**config.mk**
```make
export PLATFORM = asap7
export DESIGN_NAME = pps_sync_tick_gen
export DESIGN_NICKNAME = d
export VERILOG_FILES = /design/src/rtl/pps_sync_tick_gen.sv
export SDC_FILE = /design/constraint.sdc
export NUM_CORES = 1
export LEC_CHECK = 0
export BUFFER_PORTS_ARGS = -buffer_cell BUFx4_ASAP7_75t_R
export CAP_MARGIN = 40
export CORE_AREA = 1 1 14.4 14.6
export CORNER = BC
export DETAILED_ROUTE_END_ITERATION = 8
export DIE_AREA = 0 0 15.4 15.6
export PLACE_DENSITY = 0.7
export SLEW_MARGIN = 10
export SYNTH_ARGS = -nofsm -noshare
export SYNTH_HDL_FRONTEND = slang
export SYNTH_SLANG_ARGS = --single-unit
```
**constraint.sdc**
```tcl
# times in ps, capacitances in fF
create_clock -name clk -period 355 [get_ports clk]
set_input_delay 71 -clock clk [delete_from_list [all_inputs] [get_ports clk]]
set_output_delay 71 -clock clk [all_outputs]
set_load 3 [all_outputs]
```
**src/rtl/pps_sync_tick_gen.sv**
```systemverilog
// Tick generator for the common time base: free-running divider whose phase is
// disciplined to an external 1 PPS input through an UNLOCKED/ACQUIRE/LOCKED/HOLDOVER lock machine.
`timescale 1ns/1ps
module pps_sync_tick_gen #(
    parameter int unsigned DIV           = 100000,
    parameter int unsigned TICKS_PER_SEC = 1000,
    parameter int unsigned PPS_TOL       = 100,
    parameter int unsigned LOCK_COUNT    = 3,
    parameter int unsigned HOLDOVER_CLKS = 300000000
) (
    input  logic        clk,
    input  logic        rst_n,
    input  logic        pps_in,
    output logic        sync_signal,
    output logic [1:0]  state,
    output logic        locked,
    output logic [31:0] last_interval,
    output logic [15:0] pps_err_cnt
);

    localparam int unsigned DW       = $clog2(DIV);
    localparam int unsigned GW       = $clog2(LOCK_COUNT + 1);
    localparam logic [DW-1:0] DIV_LAST = DW'(DIV - 1);
    localparam logic [31:0] NOM      = DIV * TICKS_PER_SEC;
    localparam logic [31:0] NOM_LO   = NOM - PPS_TOL;
    localparam logic [31:0] NOM_HI   = NOM + PPS_TOL;
    localparam logic [31:0] TMO_CNT  = NOM_HI + 32'd1;
    localparam logic [31:0] HOLD_CNT = HOLDOVER_CLKS;
    localparam logic [GW-1:0] GOOD_LAST = GW'(LOCK_COUNT - 1);

    typedef enum logic [1:0] {
        ST_UNLOCKED = 2'd0,
        ST_ACQUIRE  = 2'd1,
        ST_LOCKED   = 2'd2,
        ST_HOLDOVER = 2'd3
    } state_t;

    state_t          st_q, st_d;
    logic            s1, s2, s2_d;
    logic            pps_rise;
    logic [DW-1:0]   div_cnt;
    logic [31:0]     interval_cnt;
    logic [GW-1:0]   good_cnt;
    logic            seen_rise;
    logic            in_window, timed_out;
    logic            accept, err_inc, good_clr, good_inc;

    assign pps_rise  = s2 & ~s2_d;
    assign in_window = (interval_cnt >= NOM_LO) && (interval_cnt <= NOM_HI);
    // >= rather than == so a late rise ignored exactly at the limit cannot strand LOCKED
    assign timed_out = (interval_cnt >= TMO_CNT);

    assign state  = st_q;
    assign locked = (st_q == ST_LOCKED);

    always_ff @(posedge clk or negedge rst_n) begin
        if (!rst_n) begin
            st_q <= ST_UNLOCKED;
        end else begin
            st_q <= st_d;
        end
    end

    always_comb begin
        st_d     = st_q;
        accept   = 1'b0;
        err_inc  = 1'b0;
        good_clr = 1'b0;
        good_inc = 1'b0;
        case (st_q)
            ST_UNLOCKED: begin
                if (pps_rise) begin
                    accept   = 1'b1;
                    good_clr = 1'b1;
                    st_d     = ST_ACQUIRE;
                end
            end
            ST_ACQUIRE: begin
                if (pps_rise) begin
                    accept = 1'b1;
                    if (in_window) begin
                        good_inc = 1'b1;
                        if (good_cnt == GOOD_LAST) st_d = ST_LOCKED;
                    end else begin
                        good_clr = 1'b1;
                        err_inc  = 1'b1;
                    end
                end else if (timed_out) begin
                    st_d = ST_UNLOCKED;
                end
            end
            ST_LOCKED: begin
                if (pps_rise) begin
                    // early rises are treated as glitches: counted, never followed
                    if (in_window) accept  = 1'b1;
                    else           err_inc = 1'b1;
                end else if (timed_out) begin
                    err_inc = 1'b1;
                    st_d    = ST_HOLDOVER;
                end
            end
            ST_HOLDOVER: begin
                if (pps_rise) begin
                    accept   = 1'b1;
                    good_clr = 1'b1;
                    st_d     = ST_ACQUIRE;
                end else if (interval_cnt >= HOLD_CNT) begin
                    st_d = ST_UNLOCKED;
                end
            end
            default: st_d = ST_UNLOCKED;
        endcase
    end

    always_ff @(posedge clk or negedge rst_n) begin
        if (!rst_n) begin
            s1            <= 1'b0;
            s2            <= 1'b0;
            s2_d          <= 1'b0;
            div_cnt       <= '0;
            sync_signal   <= 1'b0;
            interval_cnt  <= '0;
            last_interval <= '0;
            good_cnt      <= '0;
            seen_rise     <= 1'b0;
            pps_err_cnt   <= '0;
        end else begin
            s1   <= pps_in;
            s2   <= s1;
            s2_d <= s2;

            // a realign landing on terminal count is the same single pulse
            if (accept || (div_cnt == DIV_LAST)) begin
                div_cnt     <= '0;
                sync_signal <= 1'b1;
            end else begin
                div_cnt     <= div_cnt + 1'b1;
                sync_signal <= 1'b0;
            end

            if (accept) begin
                interval_cnt <= 32'd1;
            end else if (interval_cnt != '1) begin
                interval_cnt <= interval_cnt + 32'd1;
            end

            if (pps_rise) begin
                last_interval <= seen_rise ? interval_cnt : 32'd0;
                seen_rise     <= 1'b1;
            end

            if (good_clr) begin
                good_cnt <= '0;
            end else if (good_inc) begin
                good_cnt <= good_cnt + 1'b1;
            end

            if (err_inc && (pps_err_cnt != 16'hFFFF)) begin
                pps_err_cnt <= pps_err_cnt + 16'd1;
            end
        end
    end

endmodule

```
== Word level (Yosys, flattened, before mapping) ==
Index checks and enable logic that the tools add are counted.
Word-level totals
  output and inout bits: 52
  flip-flop bits (word level): 106
  bits of input ports: 3
  word-level logic and storage cells: 72
Operators by class
  equal/unequal tests: 14
  bitwise operators: 2
  $lt $le $gt $ge: 4
  muxes and demuxes: 28
  add/subtract/negate cells: 4
  reductions and logical operators: 9
Operators with widths (count)
  32-bit 2-to-1 mux: 3
  32-bit by 27-bit greater-or-equal comparator with 1-bit output, second input constant: 2
  32-bit by 1-bit adder with 32-bit output, second input constant: 1
  32-bit by 29-bit greater-or-equal comparator with 1-bit output, second input constant: 1
  32-bit by 27-bit less-or-equal comparator with 1-bit output, second input constant: 1
  32-bit != test, second input constant: 1
  2-bit 2-to-1 mux: 11
  17-bit by 1-bit adder with 17-bit output, second input constant: 1
  17-bit == test, second input constant: 1
  17-bit 2-to-1 mux: 1
  16-bit by 1-bit adder with 16-bit output, second input constant: 1
  16-bit != test, second input constant: 1
  3-bit != test, second input constant: 4
  1-bit 2-to-1 mux: 9
  2-bit case mux with 4 select lines: 1
  7-bit AND reduction: 1
  2-bit == test, second input constant: 3
  1-bit case mux with 2 select lines: 3
  2-bit != test, second input constant: 2
  2-bit nonzero test: 2
  3-bit OR reduction: 1
  2-bit by 1-bit adder with 2-bit output, second input constant: 1
  2-bit by 1-bit == test with 1-bit output, second input constant: 1
  1-bit logical AND: 2
  6 further kinds: 6

== Logic depth before layout (Yosys ltp) ==
Gate-level depths: netlist of run 1.
  depth in word-level cells: 7
  gate-level depth with buffers: 9
  gate-level depth less buffers: 7

== Worst setup path after synthesis of run 1 ==
No wires, ideal clock.
  path kind: register to register
  from: register interval_cnt[8]
  to: register interval_cnt[30]
  arrival time: 280.1 ps
  required time: 340.4 ps
  library setup time: 14.6 ps
  stages on the path, launching flop included: 8
  clock period less this slack: 294.7 ps
  setup slack: 60.3 ps
  path buffers: 0
  cell sequence: DFFASRHQNx1 > OR4x2 > OR5x1 > AO211x2 > OR4x2 > OR5x1 > XOR2x2 > AND2x4
On the way
  longest elaborated chain between the ends: 6
  elaborated cells between the ends (all ways): 11
  classes of those cells: add/sub (1); order compare (2); eq/ne (1); mux (5); reduce/logical (2)
RTL lines
  from (decl): line 42  | logic [31:0] interval_cnt;
  from (signal assigned): line 144  | interval_cnt <= interval_cnt + 32'd1;
  32-bit by 27-bit greater-or-equal comparator with 1-bit output or 32-bit by 27-bit less-or-equal comparator with 1-bit output (tied branches): line 49  | assign in_window = (interval_cnt >= NOM_LO) && (interval_cnt <= NOM_HI);
  1-bit logical AND: line 49
  1-bit 2-to-1 mux: line 95  | if (in_window) accept = 1'b1;
  1-bit 2-to-1 mux
  1-bit case mux with 2 select lines: line 70  | case (st_q)
  32-bit 2-to-1 mux or 2-bit nonzero test (tied branches)
Several ways; a longest one is shown, not always the timed one. The select of a mux whose other input is x is not followed.
A chain may end at the register's enable or synchronous reset.

== Worst setup path after layout of run 1 ==
Same ends and word-level chain as after synthesis.

==> metrics, run 1 <==
post-cts sizing count=0; first-pass GRT wire length=2.31 mm; Final ANT Viol Nets=0; Ys Warns=1; Chip Width=15.4 um; # rows=50; FF+latch count, synth=106; Tightest Hold Check Type=in2reg; CP Capture Type=flop; Vias/cell=6.57; Num CTS Buffers=9; Worst Path Required=396 ps; Die H=15.6 um; Final Skew=3.98 ps; Rel. slew slack=61.1%; Routed WL=1.38 mm; die area=240 um^2; CTS tree=done; core area=180 um^2; vias in the first global route=4,785; Place WS=48.2 ps; H-tree depth=3; Initial Utilization=44.0%; worst ir drop on vdd=2.63 mV; diode count=0; Mapped Cells=525; wire length per cell=1.77 um; Max clock buf depth=2; measured slew at the worst slew-check pin=125 ps; drt first pass iters=4; final worst slack=45.9 ps; Final period util=87.1%; number of clock sinks=106; Mean Syn Cell Area=0.151 um^2; DRC Markers=0; worst reg-to-reg path cell count=7; total chip power=0.792 mW; RSZ-0062 raised after global routing=no; share of cells above drive strength 1=24.6%; P_leak=44.9 nW; filler instances=893; CP max FO=9; GP Congestion=0.547; Vias=5,126; crit start category=flop; largest net degree at the start of global routing=107; outcome=finished clean; Sum Neg Setup Slack=0 ps; Arr. time, crit path=350 ps; placed wire-length estimate=992 um; Fmax achieved=3.23 GHz; Mapped Area=79.2 um^2; Slew Viols, Final=0; Unique masters post-synth=35; clock latency on the worst-skew pair=51 ps; Worst R2R Setup Slack=46 ps; ys flop type=DFFASRHQNx1; # IOs=55; initial drt markers=154; global route overflow=0; Clk pin slew, worst setup/hold paths=23 ps; Final setup viols=0; hold_buf cts=0; final hold vios=0; I/O Buffers=54; sequential area share after synthesis=50.7%; kind of critical path=reg2reg; nets=678; Worst Hold Path Cells=1; Tmin final=309 ps; # Post-CTS Setup Buffers=0; Syn-to-layout area delta=17.8%; CTS Root Cell=BUFx4; most frequent cells in the layout=DFFASRHQNx1, TIEHIx1, INVx1; FFs w/ async S/R, synth=100%; GRT Util Overall=7.22%; PD cells=8480 nW/um^2; Max-Cap Viols=0
## cell type report
class / instances / area (um^2) / area share, %
Tap cell: 100 / 2.92 / 3.12
Clock buffer: 12 / 1.50 / 1.61
Inverter: 69 / 3.02 / 3.23
Clock inverter: 4 / 0.583 / 0.625
Tie cell: 106 / 4.64 / 4.97
Timing Repair Buffer: 59 / 6.33 / 6.78
Sequential cell: 106 / 40.2 / 43.0
Multi-Input combinational cell: 324 / 34.2 / 36.6
## power breakdown
| part | internal, mW | leakage (nW) | switching [mW] |
|---|---|---|---|
| registers | 0.316 | 10.9 | 0.0340 |
| logic | 0.0857 | 32.5 | 0.0883 |
| clock network | 0.114 | 1.51 | 0.154 |
| total | 0.515 | 44.9 | 0.276 |
## synthesized netlist by cell type (all sizes together), types with 8 or more instances
cell | n | share of area, %
DFFASRHQN | 106 | 51
INV | 69 | 3.8
OR3 | 61 | 6.9
OAI21 | 46 | 6.8
AND3 | 31 | 3.4
AND2 | 28 | 3.2
OR4 | 26 | 3.4
BUF | 25 | 2.3
NAND2 | 23 | 2.5
XNOR2 | 19 | 3.9
OR2 | 15 | 1.7
NOR2 | 11 | 1.2
AO21 | 10 | 1.1
XOR2 | 10 | 2.0
AND4 | 8 | 1.1
OA21 | 8 | 1.0
## metal layers
metal  GRT usage (%)  vias to the layer above  routed length, um
M6                 0                        0                  0
M4              2.37                       42                 87
M3              15.4                      216                734
M5              1.78                        0                 31
M2              15.6                     2910                527
M1                 -                     1958                  -
M7                 0                        -                  0
## stage by stage
stage / cell area, um^2 / util [%] / hold WS, ps / instances
6_report: 93.3 / 51.8 / 21.6 / 780
3_3_place_gp: 90.7 / 50.4 / 31.2 / 762
2_1_floorplan: 83.8 / - / 30.8 / 630
5_1_grt: 93.3 / 51.8 / 17.3 / 780
3_5_place_dp: 90.7 / 50.4 / 32.0 / 762
4_1_cts: 92.8 / 51.5 / 19.9 / 778
## flip-flops by register name, indices dropped and copies added, names as in the netlist, 2 cells and up
name / cells
interval_cnt: 32
last_interval: 32
div_cnt: 17
pps_err_cnt: 16
good_cnt: 2
state: 2
## worst max-delay path: stages, from the launching register on
cell         delay, ps
DFFASRHQNx1         62
OR4x2               43
OR5x1               43
AO211x2             29
OR4x2               37
OR5x1               41
XOR2x2              29
AND2x4              13
## cells by family (layout without fill, tap and decap cells)
| logic type | Yosys count | count (layout) | synth area share (%) |
|---|---|---|---|
| flip-flops | 106 | 106 | 50.7 |
| XOR/XNOR | 29 | 29 | 5.89 |
| AND/OR/NAND/NOR | 216 | 216 | 25.7 |
| AO/OA/AOI/OAI | 79 | 79 | 11.6 |
| other | 1 | 106 | 0.0552 |
| buffers and inverters | 94 | 144 | 6.11 |
## path summary, 6_finish.rpt
path | from | endpoint
hold reg to reg | s1$_DFF_PN0_ | s2$_DFF_PN0_
setup / recovery | interval_cnt[8]$_DFFE_PN0P_ | interval_cnt[30]$_DFFE_PN0P_
min in group asynchronous | rst_n | pps_err_cnt[7]$_DFFE_PN0P_
hold / removal | pps_in | s1$_DFF_PN0_
setup reg to reg | interval_cnt[8]$_DFFE_PN0P_ | interval_cnt[30]$_DFFE_PN0P_
max in group asynchronous | rst_n | interval_cnt[24]$_DFFE_PN0P_
No activity file was read; power rests on OpenSTA's default activity.
==> inputs of run 2 (changes only) <==
Settings changed: CORE_AREA 1 1 14.4 14.6 to 1 1 16.2 16.4, DIE_AREA 0 0 15.4 15.6 to 0 0 17.2 17.4, PLACE_DENSITY 0.7 to 0.59, SLEW_MARGIN 10 to default.
==> metrics, run 2 (synthesis results as in run 1) <==
nets=678 (unchanged); Cell Area, Placed=91.3 um^2 (was 90.7 um^2); H-tree depth=3 (unchanged); P_leak=44.9 nW (about the same); Num CTS Buffers=9 (unchanged); CP max stage delay=62 ps (about the same); slowest CP cell=DFFASRHQNx1 (unchanged); worst ir drop on vdd=3.92 mV (was 2.63 mV); Routed WL=1.41 mm (was 1.38 mm); vias in the first global route=4,777 (was 4,785); CP Capture Type=flop (unchanged); multi-input logic area=34.2 um^2 (unchanged); largest registers=interval_cnt x32, last_interval x32, div_cnt x17 (unchanged); most frequent cells in the layout=DFFASRHQNx1, TIEHIx1, INVx1 (unchanged); wire length per cell=1.78 um (was 1.77 um); crit start category=flop (unchanged); post-cts sizing count=0 (unchanged); measured slew at the worst slew-check pin=122 ps (was 125 ps); Worst Hold Path Cells=1 (unchanged); Place WS=49.0 ps (was 48.2 ps); hold_buf cts=0 (unchanged); final worst slack=43.1 ps (was 45.9 ps); Die H=17.4 um (was 15.6 um); post-route design area=93.6 um^2 (was 93.3 um^2); die area=299 um^2 (was 240 um^2); share of cells above drive strength 1=24.6% (unchanged); WL M2=595 um (was 527 um); # rows=56 (was 50); Final setup viols=0 (unchanged); global route overflow=0 (unchanged); DRC Markers=0 (unchanged); Sum Neg Setup Slack=0 ps (unchanged); core area=229 um^2 (was 180 um^2); final hold vios=0 (unchanged); worst reg-to-reg path cell count=7 (unchanged); Tightest Hold Check Type=in2reg (unchanged); critical path's top delay family=simple AND/OR/NAND/NOR gates (unchanged); filler instances=1,156 (was 893); # IOs=55 (unchanged); largest net degree at the start of global routing=107 (unchanged); GP Congestion=0.514 (was 0.547); register area=40.2 um^2 (unchanged); I/O Buffers=54 (unchanged); number of clock sinks=106 (unchanged); diode count=0 (unchanged); CP max FO=9 (unchanged); Initial Utilization=34.5% (was 44.0%); CTS Root Cell=BUFx4 (unchanged); Worst Path Required=393 ps (was 396 ps); Vias/cell=6.47 (was 6.57); kind of critical path=reg2reg (unchanged); CTS tree=done (unchanged); Syn-to-layout area delta=18.1% (was 17.8%); Final period util=87.9% (was 87.1%); Max clock buf depth=2 (unchanged); drt first pass iters=4 (unchanged); GRT Util Overall=5.89% (was 7.22%); Final Skew=3.83 ps (was 3.98 ps); M3 routed WL=703 um (was 734 um); Tmin final=312 ps (was 309 ps); Rel. slew slack=61.8% (was 61.1%); Clk pin slew, worst setup/hold paths=22 ps (was 23 ps); Arr. time, crit path=350 ps (about the same); RSZ-0062 raised after global routing=no (unchanged); Chip Width=17.2 um (was 15.4 um); clock latency on the worst-skew pair=50 ps (was 51 ps); DR WL M4=85 um (was 87 um); Critical Path Stages=7 (unchanged); worst path buffer plus inverter count=0 (unchanged); outcome=finished clean (unchanged); Max-Cap Viols=0 (unchanged); Fmax achieved=3.21 GHz (was 3.23 GHz); worst path cell trace=OR4x2 -> OR5x1 -> AO211x2 -> OR4x2 -> OR5x1 -> XOR2x2 -> AND2x4 (unchanged); initial drt markers=74 (was 154); # Post-CTS Setup Buffers=0 (unchanged); first-pass GRT wire length=2.36 mm (was 2.31 mm); Final ANT Viol Nets=0 (unchanged); placed wire-length estimate=1.02 mm (was 992 um); PD cells=8570 nW/um^2 (was 8480 nW/um^2); Slew Viols, Final=0 (unchanged); Vias=5,123 (was 5,126)
-- run 2: cell count changes in the layout (fill, tap and decap cells not counted), sizes merged --
cell / previous run / this run
BUF: 71 / 73
CKINVDC: 1 / 0
INV: 72 / 71
-- run 2: metal layers --
layer  part of all wire (%)  GRT usage, %  vias up
M7                        0             0        -
M6                        0             0        0
M5                      1.8          1.21        2
M4                      6.0          2.11       28
M3                       50          11.7      197
M2                       42          13.8     2937
M1                        -             -     1959
-- run 2: final timing paths --
check / startpoint / end / slack (ps)
min: pps_in / s1$_DFF_PN0_ / 22
min in group asynchronous: rst_n / last_interval[3]$_DFFE_PN0P_ / 28
max: interval_cnt[8]$_DFFE_PN0P_ / interval_cnt[30]$_DFFE_PN0P_ / 43
min reg2reg: s1$_DFF_PN0_ / s2$_DFF_PN0_ / 32
max reg2reg: interval_cnt[8]$_DFFE_PN0P_ / interval_cnt[30]$_DFFE_PN0P_ / 43
max in group asynchronous: rst_n / interval_cnt[26]$_DFFE_PN0P_ / 249
-- run 2: cell type report --
type	instances	area share, %
flip-flops and latches	106	42.9
multi-input cells	324	36.5
repair buffers	59	6.73
tie cells	106	4.95
well taps	112	3.49
inverters	69	3.23
clock buffers	14	1.93
clock inverters	2	0.203
-- run 2: stage by stage --
step	utilization (%)	total power [mW]	cells	hold slack, ps
2_1_floorplan	-	0.479	630	30.8
3_3_place_gp	39.7	0.529	774	31.3
3_5_place_dp	39.8	0.531	775	31.7
4_1_cts	40.6	0.808	791	20.2
5_1_grt	40.8	0.831	792	18.0
6_report	40.8	0.802	792	22.0
-- run 2: power breakdown --
group          internal (mW)  leakage [nW]  total (mW)  switching, mW
Sequential             0.316          10.9       0.351         0.0345
Combinational         0.0856          32.4       0.172         0.0866
Clock                  0.132          1.64       0.279          0.148
==> inputs of run 3 (changes only) <==
Settings changed: SKIP_CTS_REPAIR_TIMING from default to 1.
Clock period 355 ps to 380 ps, I/O delays scaled along.
==> metrics, run 3 (synthesis results as in run 1) <==
outcome=finished clean (unchanged); Die H=17.4 um (unchanged); # IOs=55 (unchanged); Finished Layout Cells=791 (was 792); first-pass GRT wire length=2.36 mm (about the same); RSZ-0062 raised after global routing=no (unchanged); Tightest Hold Check Type=in2reg (unchanged); Final setup viols=0 (unchanged); CP Capture Type=flop (unchanged); Chip Width=17.2 um (unchanged); Syn-to-layout area delta=17.9% (was 18.1%); GP Congestion=0.514 (unchanged); Fmax achieved=3.22 GHz (was 3.21 GHz); Vias/cell=6.58 (was 6.47); WL M2=596 um (was 595 um); GR Util M3=11.8% (was 11.7%); Final ANT Viol Nets=0 (unchanged); largest net degree at the start of global routing=107 (unchanged); GRT Util Overall=5.89% (about the same); P_leak=44.8 nW (was 44.9 nW); DRC Markers=0 (unchanged); Num CTS Buffers=9 (unchanged); Layout Utilization=40.7% (was 40.8%); Slew Viols, Final=0 (unchanged); most frequent cells in the layout=DFFASRHQNx1, TIEHIx1, INVx1 (unchanged); GR Layer Usage M4=2.13% (was 2.11%); crit start category=flop (unchanged); final hold vios=0 (unchanged); core area=229 um^2 (unchanged); Sum Neg Setup Slack=0 ps (unchanged); I/O Buffers=54 (unchanged); H-tree depth=3 (unchanged); CTS tree=done (unchanged); GRT busiest layer=M2 (unchanged); initial drt markers=111 (was 74); Final period util=81.8% (was 87.9%); Clk pin slew, worst setup/hold paths=22 ps (about the same); PD cells=7900 nW/um^2 (was 8570 nW/um^2); Max-Cap Viols=0 (unchanged); vias in the first global route=4,852 (was 4,777); largest registers=interval_cnt x32, last_interval x32, div_cnt x17 (unchanged); Vias=5,205 (was 5,123); worst ir drop on vdd=4.33 mV (was 3.92 mV); total chip power=0.738 mW (was 0.802 mW); Tmin final=311 ps (was 312 ps); Routed WL=1.42 mm (was 1.41 mm); number of clock sinks=106 (unchanged); share of cells above drive strength 1=24.4% (was 24.6%); Post-Place Cells=775 (unchanged); diode count=0 (unchanged); Arr. time, crit path=349 ps (was 350 ps); DR WL M4=88 um (was 85 um); Max clock buf depth=2 (unchanged); kind of critical path=reg2reg (unchanged); CTS Root Cell=BUFx4 (unchanged); placed wire-length estimate=1.02 mm (about the same); M2 usage=13.9% (was 13.8%); M3 routed WL=711 um (was 703 um); wire length per cell=1.79 um (was 1.78 um); filler instances=1,149 (was 1,156); register area=40.2 um^2 (unchanged); die area=299 um^2 (unchanged); Worst Path Required=418 ps (was 393 ps); global route overflow=0 (unchanged); Rel. slew slack=60.3% (was 61.8%); drt first pass iters=4 (unchanged); CP max FO=9 (unchanged); # rows=56 (unchanged); Initial Utilization=34.5% (unchanged); Final Skew=4.73 ps (was 3.83 ps); nets=678 (unchanged); measured slew at the worst slew-check pin=127 ps (was 122 ps); multi-input logic area=34.2 um^2 (unchanged); clock latency on the worst-skew pair=51 ps (was 50 ps)
-- run 3: worst max-delay path: stages, from the launching register on --
cell and delay (ps):
DFFASRHQNx1 62, OR4x2 43, OR5x1 43, AO211x2 30, OR4x2 37, OR5x1 41, XOR2x2 29, AND2x4 13
-- run 3: metal layers --
metal / part of all wire (%) / vias up
M2: 42 / 3018
M4: 6.2 / 27
M6: 0 / 0
M7: 0 / -
M1: - / 1958
M3: 50 / 202
M5: 1.4 / 0
-- run 3: path summary, 6_finish.rpt --
check / endpoint / slack [ps] / start / cells past startpoint
worst max-delay path: interval_cnt[30]$_DFFE_PN0P_ / 69 / interval_cnt[8]$_DFFE_PN0P_ / 7
min in group asynchronous: last_interval[3]$_DFFE_PN0P_ / 32 / rst_n / 1
worst max register to register: interval_cnt[30]$_DFFE_PN0P_ / 69 / interval_cnt[8]$_DFFE_PN0P_ / 7
max in group asynchronous: last_interval[31]$_DFFE_PN0P_ / 271 / rst_n / 2
worst min register to register: s2$_DFF_PN0_ / 32 / s1$_DFF_PN0_ / 1
worst min-delay path: s1$_DFF_PN0_ / 28 / pps_in / 1
-- run 3: cell type report --
class	instances	area share, %
Sequential cell	106	43.0
Multi-Input combinational cell	324	36.6
Timing Repair Buffer	59	6.74
Tie cell	106	4.96
Tap cell	112	3.50
Inverter	69	3.23
Clock buffer	13	1.75
Clock inverter	2	0.219
-- run 3: where the power goes --
group	switching, mW	total, mW	internal (mW)
sequential	0.0320	0.327	0.295
combinational	0.0809	0.161	0.0800
clock	0.138	0.250	0.112
total	0.251	0.738	0.487
-- run 3: through the flow --
stage | instance area [um^2] | hold slack [ps] | setup slack (ps)
2_1_floorplan | 83.8 | 30.8 | 85.3
3_3_place_gp | 91.1 | 31.3 | 76.0
3_5_place_dp | 91.3 | 31.8 | 73.9
4_1_cts | 93.1 | 26.1 | 70.2
5_1_grt | 93.4 | 23.8 | 62.2
6_report | 93.4 | 27.6 | 69.0
